==> src/rtl/trap_dump_ctrl_if.sv <==
// rtl/trap_dump_ctrl_if.sv - decode, data-memory read and dump stream signals of trap_dump_ctrl
interface trap_dump_ctrl_if #(
   parameter int DATA_W = 32,
   parameter int ADDR_W = 32
);
   logic [31:0]       instr;
   logic              instr_valid;
   logic              mem_rd_en;
   logic [ADDR_W-1:0] mem_rd_addr;
   logic [DATA_W-1:0] mem_rd_data;
   logic              dump_valid;
   logic              dump_ready;
   logic [ADDR_W-1:0] dump_addr;
   logic [DATA_W-1:0] dump_data;
   logic              dump_last;

   // controller side: watches decode, reads memory, sources the dump stream
   modport master (
      input  instr, instr_valid, mem_rd_data, dump_ready,
      output mem_rd_en, mem_rd_addr, dump_valid, dump_addr, dump_data, dump_last
   );

   // environment side: core decode stage, data memory and dump consumer
   modport slave (
      output instr, instr_valid, mem_rd_data, dump_ready,
      input  mem_rd_en, mem_rd_addr, dump_valid, dump_addr, dump_data, dump_last
   );
endinterface

==> src/rtl/trap_dump_ctrl.sv <==
// rtl/trap_dump_ctrl.sv - halt-trap / watchdog end-of-program controller with memory window dump
module trap_dump_ctrl #(
   parameter int                DATA_W       = 32,
   parameter int                ADDR_W       = 32,
   parameter logic [31:0]       TRAP_WORD    = 32'h44000300,
   parameter logic [ADDR_W-1:0] DUMP_BASE    = 'h2000,
   parameter int                DUMP_WORDS   = 64,
   parameter int                DRAIN_CYCLES = 4,
   parameter int                TIMEOUT      = 5000,
   parameter int                CNT_W        = 16
) (
   input  logic             clk,
   input  logic             rst,
   trap_dump_ctrl_if.master bus,
   output logic             halt,
   output logic             done,
   output logic             timeout_flag,
   output logic [CNT_W-1:0] cycle_count
);

   localparam int                IDX_W     = (DUMP_WORDS > 1) ? $clog2(DUMP_WORDS) : 1;
   localparam int                DRN_W     = (DRAIN_CYCLES > 1) ? $clog2(DRAIN_CYCLES) : 1;
   localparam logic [IDX_W-1:0]  LAST_IDX  = IDX_W'(DUMP_WORDS - 1);
   localparam logic [DRN_W-1:0]  DRN_LAST  = DRN_W'(DRAIN_CYCLES - 1);
   localparam logic [ADDR_W-1:0] ADDR_STEP = ADDR_W'(DATA_W / 8);
   localparam logic [CNT_W-1:0]  CNT_MAX   = '1;
   // TIMEOUT is expected to fit in CNT_W; the compare uses its truncated value
   localparam logic [CNT_W-1:0]  TO_LAST   = CNT_W'(TIMEOUT - 1);

   typedef enum logic [2:0] {
      S_RUN,
      S_DRAIN,
      S_READ,
      S_HOLD,
      S_DONE
   } state_t;

   state_t            state_q, state_d;
   logic [CNT_W-1:0]  cycle_cnt_q;
   logic              timeout_q;
   logic [DRN_W-1:0]  drain_q;
   logic [IDX_W-1:0]  idx_q;
   logic [ADDR_W-1:0] addr_q;
   logic [ADDR_W-1:0] rd_addr_q;
   logic [DATA_W-1:0] data_q;
   logic              first_q;

   logic              trap_hit;
   logic              to_hit;
   logic              last_c;
   logic              rd_en_c;
   logic              valid_c;
   logic              xfer;

   // a bubble carrying the trap encoding must not end the program
   assign trap_hit = bus.instr_valid && (bus.instr == TRAP_WORD);
   assign to_hit   = (TIMEOUT != 0) && (cycle_cnt_q == TO_LAST);
   assign last_c   = (state_q == S_HOLD) && (idx_q == LAST_IDX);
   assign xfer     = (state_q == S_HOLD) && bus.dump_ready;

   // state register
   always_ff @(posedge clk or negedge rst) begin
      if (!rst) state_q <= S_RUN;
      else      state_q <= state_d;
   end

   // next-state and control outputs
   always_comb begin
      state_d = state_q;
      halt    = 1'b1;
      rd_en_c = 1'b0;
      valid_c = 1'b0;
      done    = 1'b0;
      case (state_q)
         S_RUN: begin
            halt = 1'b0;
            if (trap_hit || to_hit) state_d = S_DRAIN;
         end
         S_DRAIN: begin
            if (drain_q == DRN_LAST) state_d = S_READ;
         end
         S_READ: begin
            rd_en_c = 1'b1;
            state_d = S_HOLD;
         end
         S_HOLD: begin
            valid_c = 1'b1;
            if (bus.dump_ready) state_d = last_c ? S_DONE : S_READ;
         end
         S_DONE: begin
            done = 1'b1;
         end
         default: begin
            halt    = 1'b0;
            state_d = S_RUN;
         end
      endcase
   end

   // run-time cycle counter (saturating) and watchdog cause flag
   always_ff @(posedge clk or negedge rst) begin
      if (!rst) begin
         cycle_cnt_q <= '0;
         timeout_q   <= 1'b0;
      end else if (state_q == S_RUN) begin
         if (cycle_cnt_q != CNT_MAX) cycle_cnt_q <= cycle_cnt_q + CNT_W'(1);
         if (!trap_hit && to_hit)    timeout_q   <= 1'b1;
      end
   end

   // drain counter: wraps back to zero on the final drain cycle
   always_ff @(posedge clk or negedge rst) begin
      if (!rst) begin
         drain_q <= '0;
      end else if (state_q == S_DRAIN) begin
         drain_q <= (drain_q == DRN_LAST) ? '0 : drain_q + DRN_W'(1);
      end
   end

   // window walker: address and word index advance only on an accepted non-final word
   always_ff @(posedge clk or negedge rst) begin
      if (!rst) begin
         addr_q <= DUMP_BASE;
         idx_q  <= '0;
      end else if (xfer && !last_c) begin
         addr_q <= addr_q + ADDR_STEP;
         idx_q  <= idx_q + IDX_W'(1);
      end
   end

   // read address latch (doubles as dump address) and first-HOLD-cycle marker
   always_ff @(posedge clk or negedge rst) begin
      if (!rst) begin
         rd_addr_q <= '0;
         first_q   <= 1'b0;
      end else begin
         first_q <= (state_q == S_READ);
         if (state_q == S_READ) rd_addr_q <= addr_q;
      end
   end

   // capture read data on the first HOLD cycle so it stays stable while stalled
   always_ff @(posedge clk or negedge rst) begin
      if (!rst) begin
         data_q <= '0;
      end else if ((state_q == S_HOLD) && first_q) begin
         data_q <= bus.mem_rd_data;
      end
   end

   // memory data is forwarded on the first HOLD cycle so a word can leave every 2 cycles
   assign bus.dump_data   = ((state_q == S_HOLD) && first_q) ? bus.mem_rd_data : data_q;
   assign bus.dump_addr   = rd_addr_q;
   assign bus.dump_valid  = valid_c;
   assign bus.dump_last   = last_c;
   assign bus.mem_rd_en   = rd_en_c;
   assign bus.mem_rd_addr = (state_q == S_READ) ? addr_q : rd_addr_q;
   assign timeout_flag    = timeout_q;
   assign cycle_count     = cycle_cnt_q;

endmodule
==> src/flat_wrapper.sv <==
// flat-port wrapper written by rule: the top's interface ports become plain ports
module trap_dump_ctrl_flat 
#(
   parameter int                DATA_W       = 32,
   parameter int                ADDR_W       = 32,
   parameter logic [31:0]       TRAP_WORD    = 32'h44000300,
   parameter logic [ADDR_W-1:0] DUMP_BASE    = 'h2000,
   parameter int                DUMP_WORDS   = 64,
   parameter int                DRAIN_CYCLES = 4,
   parameter int                TIMEOUT      = 5000,
   parameter int                CNT_W        = 16
)
  (clk, rst, halt, done, timeout_flag, cycle_count, bus_instr, bus_instr_valid, bus_mem_rd_data, bus_dump_ready, bus_mem_rd_en, bus_mem_rd_addr, bus_dump_valid, bus_dump_addr, bus_dump_data, bus_dump_last);
  trap_dump_ctrl_if #(.DATA_W(DATA_W), .ADDR_W(ADDR_W)) bus_i ();
  input  logic clk;
  input  logic rst;
  output logic halt;
  output logic done;
  output logic timeout_flag;
  output logic [CNT_W-1:0] cycle_count;
  input wire logic [$bits(bus_i.instr)-1:0] bus_instr;
  input wire logic [$bits(bus_i.instr_valid)-1:0] bus_instr_valid;
  input wire logic [$bits(bus_i.mem_rd_data)-1:0] bus_mem_rd_data;
  input wire logic [$bits(bus_i.dump_ready)-1:0] bus_dump_ready;
  output wire logic [$bits(bus_i.mem_rd_en)-1:0] bus_mem_rd_en;
  output wire logic [$bits(bus_i.mem_rd_addr)-1:0] bus_mem_rd_addr;
  output wire logic [$bits(bus_i.dump_valid)-1:0] bus_dump_valid;
  output wire logic [$bits(bus_i.dump_addr)-1:0] bus_dump_addr;
  output wire logic [$bits(bus_i.dump_data)-1:0] bus_dump_data;
  output wire logic [$bits(bus_i.dump_last)-1:0] bus_dump_last;
  assign bus_i.instr = bus_instr;
  assign bus_i.instr_valid = bus_instr_valid;
  assign bus_i.mem_rd_data = bus_mem_rd_data;
  assign bus_i.dump_ready = bus_dump_ready;
  assign bus_mem_rd_en = bus_i.mem_rd_en;
  assign bus_mem_rd_addr = bus_i.mem_rd_addr;
  assign bus_dump_valid = bus_i.dump_valid;
  assign bus_dump_addr = bus_i.dump_addr;
  assign bus_dump_data = bus_i.dump_data;
  assign bus_dump_last = bus_i.dump_last;
  trap_dump_ctrl #(.DATA_W(DATA_W), .ADDR_W(ADDR_W), .TRAP_WORD(TRAP_WORD), .DUMP_BASE(DUMP_BASE), .DUMP_WORDS(DUMP_WORDS), .DRAIN_CYCLES(DRAIN_CYCLES), .TIMEOUT(TIMEOUT), .CNT_W(CNT_W)) u_core (.clk(clk), .rst(rst), .bus(bus_i), .halt(halt), .done(done), .timeout_flag(timeout_flag), .cycle_count(cycle_count));
endmodule
==> config.mk <==
export PLATFORM = ihp-sg13g2
export DESIGN_NAME = trap_dump_ctrl_flat
export DESIGN_NICKNAME = d
export VERILOG_FILES = /design/src/rtl/trap_dump_ctrl_if.sv /design/src/rtl/trap_dump_ctrl.sv /design/src/flat_wrapper.sv
export SDC_FILE = /design/constraint.sdc
export NUM_CORES = 1
export LEC_CHECK = 0
export BUFFER_PORTS_ARGS = -buffer_cell sg13g2_buf_1
export CAP_MARGIN = 20
export CORE_MARGIN = 25
export CORE_UTILIZATION = 47
export CTS_BUF_LIST = sg13g2_buf_2 sg13g2_buf_4 sg13g2_buf_8
export DETAILED_ROUTE_END_ITERATION = 10
export HOLD_SLACK_MARGIN = 0.15
export PLACE_DENSITY = 0.79
export RECOVER_POWER = 50
export SLEW_MARGIN = 20
export SYNTH_ARGS = -nofsm -noshare
export SYNTH_HDL_FRONTEND = slang
export SYNTH_SLANG_ARGS = --single-unit
==> constraint.sdc <==
create_clock -name clk -period 1.1 [get_ports clk]
set_input_delay 0.055 -clock clk [delete_from_list [all_inputs] [get_ports clk]]
set_output_delay 0.055 -clock clk [all_outputs]
set_load 0.02 [all_outputs]
==> flow_metrics.py, run 1 <==
metrics = {
    "floorplan": {
        "die_x_microns": 192.3,
        "core_region_area_sq_um": 19800,
        "nWellTaps": 0,
        "die-area_sq_um": 36960,
        "start_util_pct": 48.03,
        "die_h_microns": 192.3,
        "rows": 37,
        "io_pins": 186,
    },
    "setup_path": {
        "path_cells": "buf_8 -> or2_2 -> or2_1 -> buf_8 -> buf_8 -> o21ai_1 -> buf_2",
        "critPathLaunchType": "flop",
        "cpMostUsedCell": "buf_8",
        "worst-path-max-fanout": 7,
        "crit_required_ns": 1.04,
        "critPathKind": "reg2out",
        "end_kind": "output pin",
        "crit_family": "buffers and inverters",
        "max_stage_delay_ns": 0.20,
        "slowest_stage": "dfrbpq_2",
        "crit_buf_inv": 4,
        "critPathArrivalTime_ns": 1.38,
    },
    "grt": {
        "overflow": 0,
        "grt_util_all_layers_pct": 9.381,
        "gr-usage-metal2_pct": 27.45,
        "grt_pass1_vias": 4969,
        "gr-usage-metal3_pct": 11.58,
        "grt_pass1_wl_mm": 38.22,
        "top_usage_layer": "Metal2",
        "grt_util_metal4_pct": 0.3892,
        "antenna_found_initial": 0,
        "grt_max_degree": 17,
    },
    "drt": {
        "wl_per_cell_microns": 32.45,
        "drc_errors": 0,
        "ant_nets": 0,
        "via_count": 4860,
        "viasPerCell": 5.772,
        "initialDrtViolationCount": 345,
        "firstDrtPassIters": 4,
        "routed_wl_mm": 27.33,
    },
    "placement": {
        "pre_cts_ws_ns": -0.1400,
        "dpl.hpwl_mm": 17.12,
        "dpl.cell_count": 673,
        "io_buffers": 185,
        "place_area_sq_um": 11770,
        "gp_congestion": 0.5837,
    },
    "cells_and_area": {
        "area_growth_pct": 62.61,
        "most-common-layout-cells": "buf_1 (237), buf_8 (122), dfrbpq_1 (117), dlygate4sd3_1 (46), buf_2 (36)",
        "fin_area_sq_um": 15470,
        "n_antenna_cell": 0,
        "final_common_cell": "buf_1",
        "layout.nets": 905,
        "fillerInstances": 702,
        "instances_no_fill": 842,
        "final_util_pct": 78.09,
        "drive_above_1_share_pct": 28.74,
    },
    "power_and_ir_drop": {
        "ir_drop_uv": 11890,
        "p_per_area_nw_per_um2": 1250,
        "leakage_nw": 449.3,
    },
    "clocking": {
        "h-tree-depth": 5,
        "clockBufferDepth": 3,
        "clock-root-buffer": "buf_8",
        "cts_tree": "built",
        "path_clk_slew_ns": 0.02,
        "numCtsBuffers": 49,
        "cts.sinks": 123,
        "insertion_delay_ns": 0.30,
    },
    "sta": {
        "min_period_ns": 1.433,
        "max_slew_margin_pct": 89.94,
        "setup_ws_ns": -0.3327,
        "hold_violations": 0,
        "drv_fanout": 1,
        "setup-violations-final": 140,
        "drv_slew": 0,
        "tns_ns": -24.06,
        "rsz0062_at_grt": "true",
        "fmax_mhz": 698.0,
        "period_share_pct": 130.2,
        "fin_skew_ns": 0.007126,
        "tightest_slew_ns": 0.2521,
    },
    "yosys": {
        "ys_types": 28,
        "netlist.area_leader.share_pct": 63.35,
        "synth-seq-area-share_pct": 63.35,
        "synth.area.mux_share_pct": 11.26,
        "synthSimpleGateAreaFrac_pct": 13.96,
        "syn_nets": 475,
        "yosys.area.top_type": "dfrbpq_1",
        "syn_area_sq_um": 9511,
        "synth_cells": 407,
        "synth_compound_gate_area_share_pct": 1.965,
        "synth_seq_cells": 123,
        "yosysWarningCount": 1,
        "synth_xor_area_share_pct": 6.868,
        "synth_comb_area_leader": "simple AND/OR/NAND/NOR gates",
        "ys_top_cells_by_area": "dfrbpq_1 (63%), mux2_1 (11%), xnor2_1 (4.9%)",
        "avgSynthCellArea_sq_um": 23.37,
    },
    "min_path": {
        "hp-class": "in2reg",
    },
    "flow_run": {
        "max_cap_viol_count": 0,
    },
    "run_status": {
        "violations": "fanout limit, setup timing",
        "status": "finished with violations",
    },
}
per-stage QoR:
step	hold WS (ns)	total power [mW]
2_1_floorplan	0.1520	10.50
3_3_place_gp	0.2619	12.03
3_5_place_dp	0.2640	12.16
4_1_cts	0.1514	18.89
5_1_grt	0.1759	20.04
6_report	0.1654	19.32
sequential cells by signal, indices dropped and copies added (netlist names):
register / cells
u_core.addr_q: 30
u_core.bus.dump_addr: 32
u_core.cycle_count: 16
u_core.data_q: 32
u_core.drain_q: 2
u_core.first_q: 1
u_core.idx_q: 6
u_core.state_q: 3
u_core.timeout_flag: 1
what timing repair did:
action | 4_1_cts | 5_1_grt
endpoints found under the hold margin | 39 | 0
endpoints found under the setup margin | 109 | 161
resized for setup | 149 | 55
setup buffers | 50 | 33
pin swaps | 24 | 25
hold buffers | 46 | 0
cell usage after synthesis:
library cell  instances
or3_1                 3
nand2b_1              2
buf_8                 3
nor4_1                9
nor3_2                2
nand2_1              20
buf_1                10
xnor2_1              32
nor3_1                6
xor2_1               13
and3_1               10
nand3_1              17
nand3b_1              2
dfrbpq_1            123
and2_1               17
a21oi_1               8
buf_4                 1
nor2_1               11
and4_1                9
buf_2                 5
or2_2                 1
mux2_1               59
inv_1                 8
nor2b_1               6
nand4_1              18
o21ai_1               7
a21o_1                4
or2_1                 1
layer usage:
layer	wire length (microns)	share of wire (%)	up-vias
Metal5	0	0	-
Metal4	1007	3.7	0
Metal3	9415	34	124
Metal2	16900	62	2338
Metal1	-	-	2398
final cells by class:
cell class	count	area (sq um)	share of cell area [%]
multi-input combinational	257	3442	22.25
clock buffer	51	1174	7.590
inverter	8	45.36	0.2933
sequential	123	6037	39.03
timing repair buffer	398	4741	30.65
clock inverter	5	27.22	0.1760
report_power, final:
part / switching [mW] / internal [mW]
clock: 1.57 / 3.30
sequential: 0.312 / 7.61
combinational: 2.78 / 3.75
worst min-delay path: stages:
cell and delay [ns]:
buf_1 0.05, nor4_1 0.04, nand4_1 0.04, nor4_1 0.06, nand3b_1 0.10, nand2b_1 0.05
kinds of logic after synthesis:
group	after synthesis
AND/OR/NAND/NOR	134
flip-flops	123
multiplexers	59
XOR/XNOR	45
buffers and inverters	27
AO/OA/AOI/OAI	19
worst paths after layout:
kind                                    from                  end  slack, ns  cells after the start
hold reg to reg            u_core.drain_q[1]    u_core.drain_q[1]       0.28                      1
max in group asynchronous                rst     u_core.data_q[0]      -0.02                      5
setup reg to reg           u_core.state_q[0]    u_core.addr_q[19]      -0.24                      7
setup / recovery           u_core.state_q[2]  bus_mem_rd_addr[10]      -0.33                      7
min in group asynchronous                rst     u_core.data_q[3]       0.40                      2
hold / removal                 bus_instr[28]  u_core.timeout_flag       0.17                      6
Note: power is estimated with default switching activity, not from simulation.
==> run 2: changes to the inputs <==
--- a/config.mk
+++ b/config.mk
@@ -11,9 +11,11 @@
 export CORE_UTILIZATION = 47
 export CTS_BUF_LIST = sg13g2_buf_2 sg13g2_buf_4 sg13g2_buf_8
 export DETAILED_ROUTE_END_ITERATION = 10
+export GPL_ROUTABILITY_DRIVEN = 1
 export HOLD_SLACK_MARGIN = 0.15
 export PLACE_DENSITY = 0.79
 export RECOVER_POWER = 50
+export REMOVE_ABC_BUFFERS = 1
 export SLEW_MARGIN = 20
 export SYNTH_ARGS = -nofsm -noshare
 export SYNTH_HDL_FRONTEND = slang
==> flow_metrics.py, run 2 (synthesis results as in run 1) <==
metrics = {
    "clocking": {
        "numCtsBuffers": 49,
        "cts_tree": "built",
        "path_clk_slew_ns": 0.02,
        "clockBufferDepth": 3,
        "insertion_delay_ns": 0.30,
        "h-tree-depth": 5,
        "cts.sinks": 123,
        "clock-root-buffer": "buf_8",
    },
    "drt": {
        "route.metal4.wl_microns": 909,
        "firstDrtPassIters": 4,
        "routed_wl_mm": 27.36,
        "wl_per_cell_microns": 31.31,
        "wirelength_metal2_mm": 16.05,
        "initialDrtViolationCount": 321,
        "ant_nets": 0,
        "viasPerCell": 5.672,
        "drc_errors": 0,
        "metal3_length_mm": 10.40,
        "via_count": 4957,
    },
    "placement": {
        "dpl.hpwl_mm": 16.94,
        "gp_congestion": 0.6311,
        "dpl.cell_count": 676,
        "pre_cts_ws_ns": -0.1432,
        "io_buffers": 185,
    },
    "grt": {
        "grt_max_degree": 17,
        "grt_pass1_wl_mm": 38.40,
        "grt_pass1_vias": 4968,
        "grt_util_all_layers_pct": 9.362,
        "overflow": 0,
        "antenna_found_initial": 0,
    },
    "sta": {
        "fin_skew_ns": 0.007171,
        "setup-violations-final": 137,
        "hold_violations": 0,
        "fmax_mhz": 689.4,
        "setup_ws_ns": -0.3506,
        "holdWs_ns": 0.1600,
        "tightest_slew_ns": 0.2362,
        "period_share_pct": 131.9,
        "min_period_ns": 1.451,
        "max_slew_margin_pct": 90.58,
        "drv_fanout": 1,
        "drv_slew": 0,
        "rsz0062_at_grt": "true",
    },
    "setup_path": {
        "critPathLaunchType": "flop",
        "rrSetupSlack_ns": -0.35,
        "critPathArrivalTime_ns": 1.63,
        "end_kind": "flop",
        "worst-path-max-fanout": 8,
        "critPathKind": "reg2reg",
        "crit_required_ns": 1.28,
    },
    "cells_and_area": {
        "most-common-layout-cells": "buf_1 (263), dfrbpq_1 (121), buf_8 (114), dlygate4sd3_1 (59), mux2_1 (40)",
        "n_antenna_cell": 0,
        "final_common_cell": "buf_1",
        "area_growth_pct": 64.10,
        "instances_no_fill": 874,
        "layout.nets": 939,
        "drive_above_1_share_pct": 23.46,
    },
    "run_status": {
        "violations": "fanout limit, setup timing",
        "status": "finished with violations",
    },
    "floorplan": {
        "die-area_sq_um": 36960,
        "start_util_pct": 48.03,
        "die_h_microns": 192.3,
        "core_region_area_sq_um": 19800,
        "die_x_microns": 192.3,
        "nWellTaps": 0,
        "io_pins": 186,
        "rows": 37,
    },
    "min_path": {
        "hp-class": "in2reg",
    },
    "power_and_ir_drop": {
        "p_total_mw": 19.09,
        "p_per_area_nw_per_um2": 1223,
        "leakage_nw": 442.8,
        "ir_drop_uv": 10850,
    },
    "flow_run": {
        "max_cap_viol_count": 0,
    },
}
==> run 2: repair_timing <==
action	4_1_cts	5_1_grt
pin swaps	23	29
endpoints found under the hold margin	36	1
hold buffers	58	1
setup buffers	55	39
endpoints found under the setup margin	122	169
gates resized for setup	140	66
==> run 2: metrics by stage <==
stage / setup TNS [ns] / instance area, sq um / util [%]
finish: -24.33 / 15610 / 78.81
global route: -35.44 / 15610 / 78.81
CTS: -22.27 / 15000 / 75.75
detailed placement: -4.030 / 11620 / 58.70
global placement: -1.661 / 11620 / 58.70
floorplan: -41.56 / 9308 / -
==> run 2: worst paths after layout <==
| path | from | endpoint | cells after the start |
|---|---|---|---|
| worst min-delay path | bus_instr[23] | u_core.timeout_flag | 6 |
| worst max register to register | u_core.state_q[0] | u_core.bus.dump_addr[12] | 12 |
| worst max-delay path | u_core.state_q[0] | u_core.bus.dump_addr[12] | 12 |
| max in group asynchronous | rst | u_core.data_q[15] | 4 |
| worst min register to register | u_core.idx_q[3] | u_core.idx_q[3] | 1 |
| min in group asynchronous | rst | u_core.addr_q[2] | 2 |
==> run 2: routing by layer <==
metal	GRT usage [%]	share of wire (%)	vias up
Metal5	0	0	-
Metal4	0.5351	3.3	0
Metal3	12.95	38	138
Metal2	25.45	59	2355
Metal1	-	-	2464
==> run 2: area by class of cell <==
class	instances	area, sq um
clock buffers	49	1156
clock inverters	5	27.22
fillers	679	4197
inverters	8	43.55
multi-input cells	257	3391
flip-flops and latches	123	6029
repair buffers	432	4961
==> run 2: power breakdown <==
group          internal (mW)  switching [mW]
logic                   3.57            2.81
clock network           3.26            1.56
registers               7.60           0.290
==> run 2: critical path: stages, from the launching register on <==
cell	delay (ns)
dfrbpq_1	0.17
buf_2	0.10
or2_2	0.15
or2_1	0.14
buf_8	0.10
buf_4	0.09
o21ai_1	0.14
buf_1	0.12
buf_1	0.07
buf_1	0.06
buf_1	0.07
buf_1	0.07
buf_1	0.06
==> run 3: changes to the inputs <==
--- a/config.mk
+++ b/config.mk
@@ -5,12 +5,12 @@
 export SDC_FILE = /design/constraint.sdc
 export NUM_CORES = 1
 export LEC_CHECK = 0
-export BUFFER_PORTS_ARGS = -buffer_cell sg13g2_buf_1
 export CAP_MARGIN = 20
 export CORE_MARGIN = 25
-export CORE_UTILIZATION = 47
+export CORE_UTILIZATION = 56
 export CTS_BUF_LIST = sg13g2_buf_2 sg13g2_buf_4 sg13g2_buf_8
 export DETAILED_ROUTE_END_ITERATION = 10
+export DONT_BUFFER_PORTS = 1
 export GPL_ROUTABILITY_DRIVEN = 1
 export HOLD_SLACK_MARGIN = 0.15
 export PLACE_DENSITY = 0.79
==> flow_metrics.py, run 3 (synthesis results as in run 1) <==
metrics = {
    "run_status": {
        "status": "finished with violations",
        "violations": "hold timing, fanout limit, setup timing",
    },
    "cells_and_area": {
        "layout.nets": 793,
        "drive_above_1_share_pct": 29.12,
        "area_growth_pct": 52.33,
        "n_antenna_cell": 0,
        "final_common_cell": "dfrbpq_1",
        "fillerInstances": 434,
        "most-common-layout-cells": "dfrbpq_1 (119), buf_1 (96), buf_8 (69), dlygate4sd3_1 (69), buf_4 (61)",
    },
    "floorplan": {
        "io_pins": 186,
        "die_x_microns": 180.3,
        "die-area_sq_um": 32520,
        "rows": 34,
        "start_util_pct": 57.10,
        "die_h_microns": 180.3,
        "core_region_area_sq_um": 16660,
        "nWellTaps": 0,
    },
    "setup_path": {
        "critPathKind": "reg2out",
        "crit_required_ns": 1.04,
        "rrSetupSlack_ns": -0.32,
        "crit_cells": 8,
        "crit_buf_inv": 5,
        "path_cells": "buf_2 -> buf_1 -> or2_2 -> or2_1 -> buf_8 -> buf_8 -> mux2_1 -> buf_8",
        "critPathLaunchType": "flop",
        "worst-path-max-fanout": 8,
        "max_stage_delay_ns": 0.19,
        "slowest_stage": "dfrbpq_2",
        "reg2regPathDepth": 8,
        "critPathArrivalTime_ns": 1.51,
        "r2r_start": "u_core.state_q[0]",
        "worstReg2RegEnd": "u_core.addr_q[25]",
        "crit_family": "buffers and inverters",
        "cpMostUsedCell": "buf_8",
        "end_kind": "output pin",
    },
    "sta": {
        "min_period_ns": 1.562,
        "setup-violations-final": 149,
        "max_slew_margin_pct": 90.67,
        "drv_slew": 0,
        "tns_ns": -35.00,
        "rsz0062_at_grt": "true",
        "tightest_slew_ns": 0.2339,
        "fmax_mhz": 640.4,
        "fin_skew_ns": 0.01392,
        "period_share_pct": 142.0,
        "hold_violations": 123,
        "setup_ws_ns": -0.4616,
        "drv_fanout": 1,
        "holdWs_ns": -0.2658,
    },
    "placement": {
        "gp_congestion": 0.6204,
        "dpl.hpwl_mm": 15.09,
        "io_buffers": 0,
    },
    "power_and_ir_drop": {
        "power.share.clock_pct": 20.5,
        "p_int_mw": 13.10,
        "power.switching_mw": 4.402,
        "leakage_nw": 312.4,
        "switching_share_pct": 25.15,
        "p_per_area_nw_per_um2": 1208,
        "pwr-share-comb_pct": 33.7,
        "p_seq_share_pct": 45.8,
        "p_total_mw": 17.51,
        "ir_drop_uv": 15050,
    },
    "clocking": {
        "cts_tree": "built",
        "h-tree-depth": 5,
        "insertion_delay_ns": 0.42,
        "clock-root-buffer": "buf_4",
        "clockBufferDepth": 3,
        "numCtsBuffers": 49,
        "cts.sinks": 123,
        "path_clk_slew_ns": 0.04,
    },
    "drt": {
        "ant_nets": 0,
        "routed_wl_mm": 27.54,
        "initialDrtViolationCount": 412,
        "firstDrtPassIters": 4,
        "wl_per_cell_microns": 37.84,
        "via_count": 4598,
        "drc_errors": 0,
        "viasPerCell": 6.316,
    },
    "grt": {
        "antenna_found_initial": 0,
        "grt_max_degree": 124,
        "grt_pass1_wl_mm": 36.53,
        "grt_pass1_vias": 4450,
        "overflow": 0,
        "grt_util_all_layers_pct": 9.938,
    },
    "flow_run": {
        "max_cap_viol_count": 0,
    },
    "min_path": {
        "hp-class": "in2async",
    },
}
==> run 3: stage by stage <==
| step | cell area, sq um | std cells | setup slack (ns) | utilization [%] |
|---|---|---|---|---|
| 2_1_floorplan | 9308 | 388 | -0.4774 | - |
| 3_3_place_gp | 11000 | 537 | -0.08411 | 66.03 |
| 3_5_place_dp | 11000 | 537 | -0.1458 | 66.03 |
| 4_1_cts | 13810 | 694 | -0.4605 | 82.94 |
| 5_1_grt | 14490 | 728 | -0.5437 | 86.98 |
| 6_report | 14490 | 728 | -0.4616 | 86.98 |
==> run 3: power groups by stage <==
stage	clock [mW]	combinational, mW	sequential (mW)
finish	3.58	5.90	8.02
global route	3.81	6.23	8.10
CTS	3.50	5.10	7.99
detailed placement	0	4.24	8.04
global placement	0	4.13	8.02
floorplan	0	2.15	8.07
==> run 3: repair_timing <==
item	in CTS	in global routing
hold buffers	65	5
cloned	0	0
setup endpoints to repair	151	169
setup buffers	39	43
endpoints found under the hold margin	194	129
pin swaps	28	33
gates resized for setup	79	77
==> run 3: final cells by class <==
| type | instances | area, sq um | area share (%) |
|---|---|---|---|
| clock inverter | 5 | 27.22 | 0.1879 |
| clock buffer | 49 | 856.4 | 5.911 |
| timing repair buffer | 286 | 4133 | 28.53 |
| multi-input combinational | 257 | 3395 | 23.43 |
| sequential | 123 | 6033 | 41.64 |
| inverter | 8 | 43.55 | 0.3006 |
==> run 3: how the worst max path moves through the flow <==
| stage | from | to | slack (ns) |
|---|---|---|---|
| final | u_core.state_q[0] | bus_mem_rd_addr[25] | -0.46 |
| after global routing | u_core.state_q[0] | bus_mem_rd_addr[25] | -0.54 |
| after CTS | u_core.state_q[0] | bus_mem_rd_addr[22] | -0.46 |
| after detailed placement | u_core.state_q[0] | u_core.addr_q[25] | -0.15 |
| after global placement | u_core.state_q[0] | u_core.addr_q[23] | -0.08 |
| after floorplan | u_core.state_q[0] | u_core.data_q[0] | -0.48 |
==> run 3: metal layers <==
metal	vias to the layer above	track usage, %	wire (microns)
Metal1	2170	-	-
Metal3	152	12.80	10100
Metal2	2274	28.67	16180
Metal4	2	0.1486	1261
Metal5	-	0	0
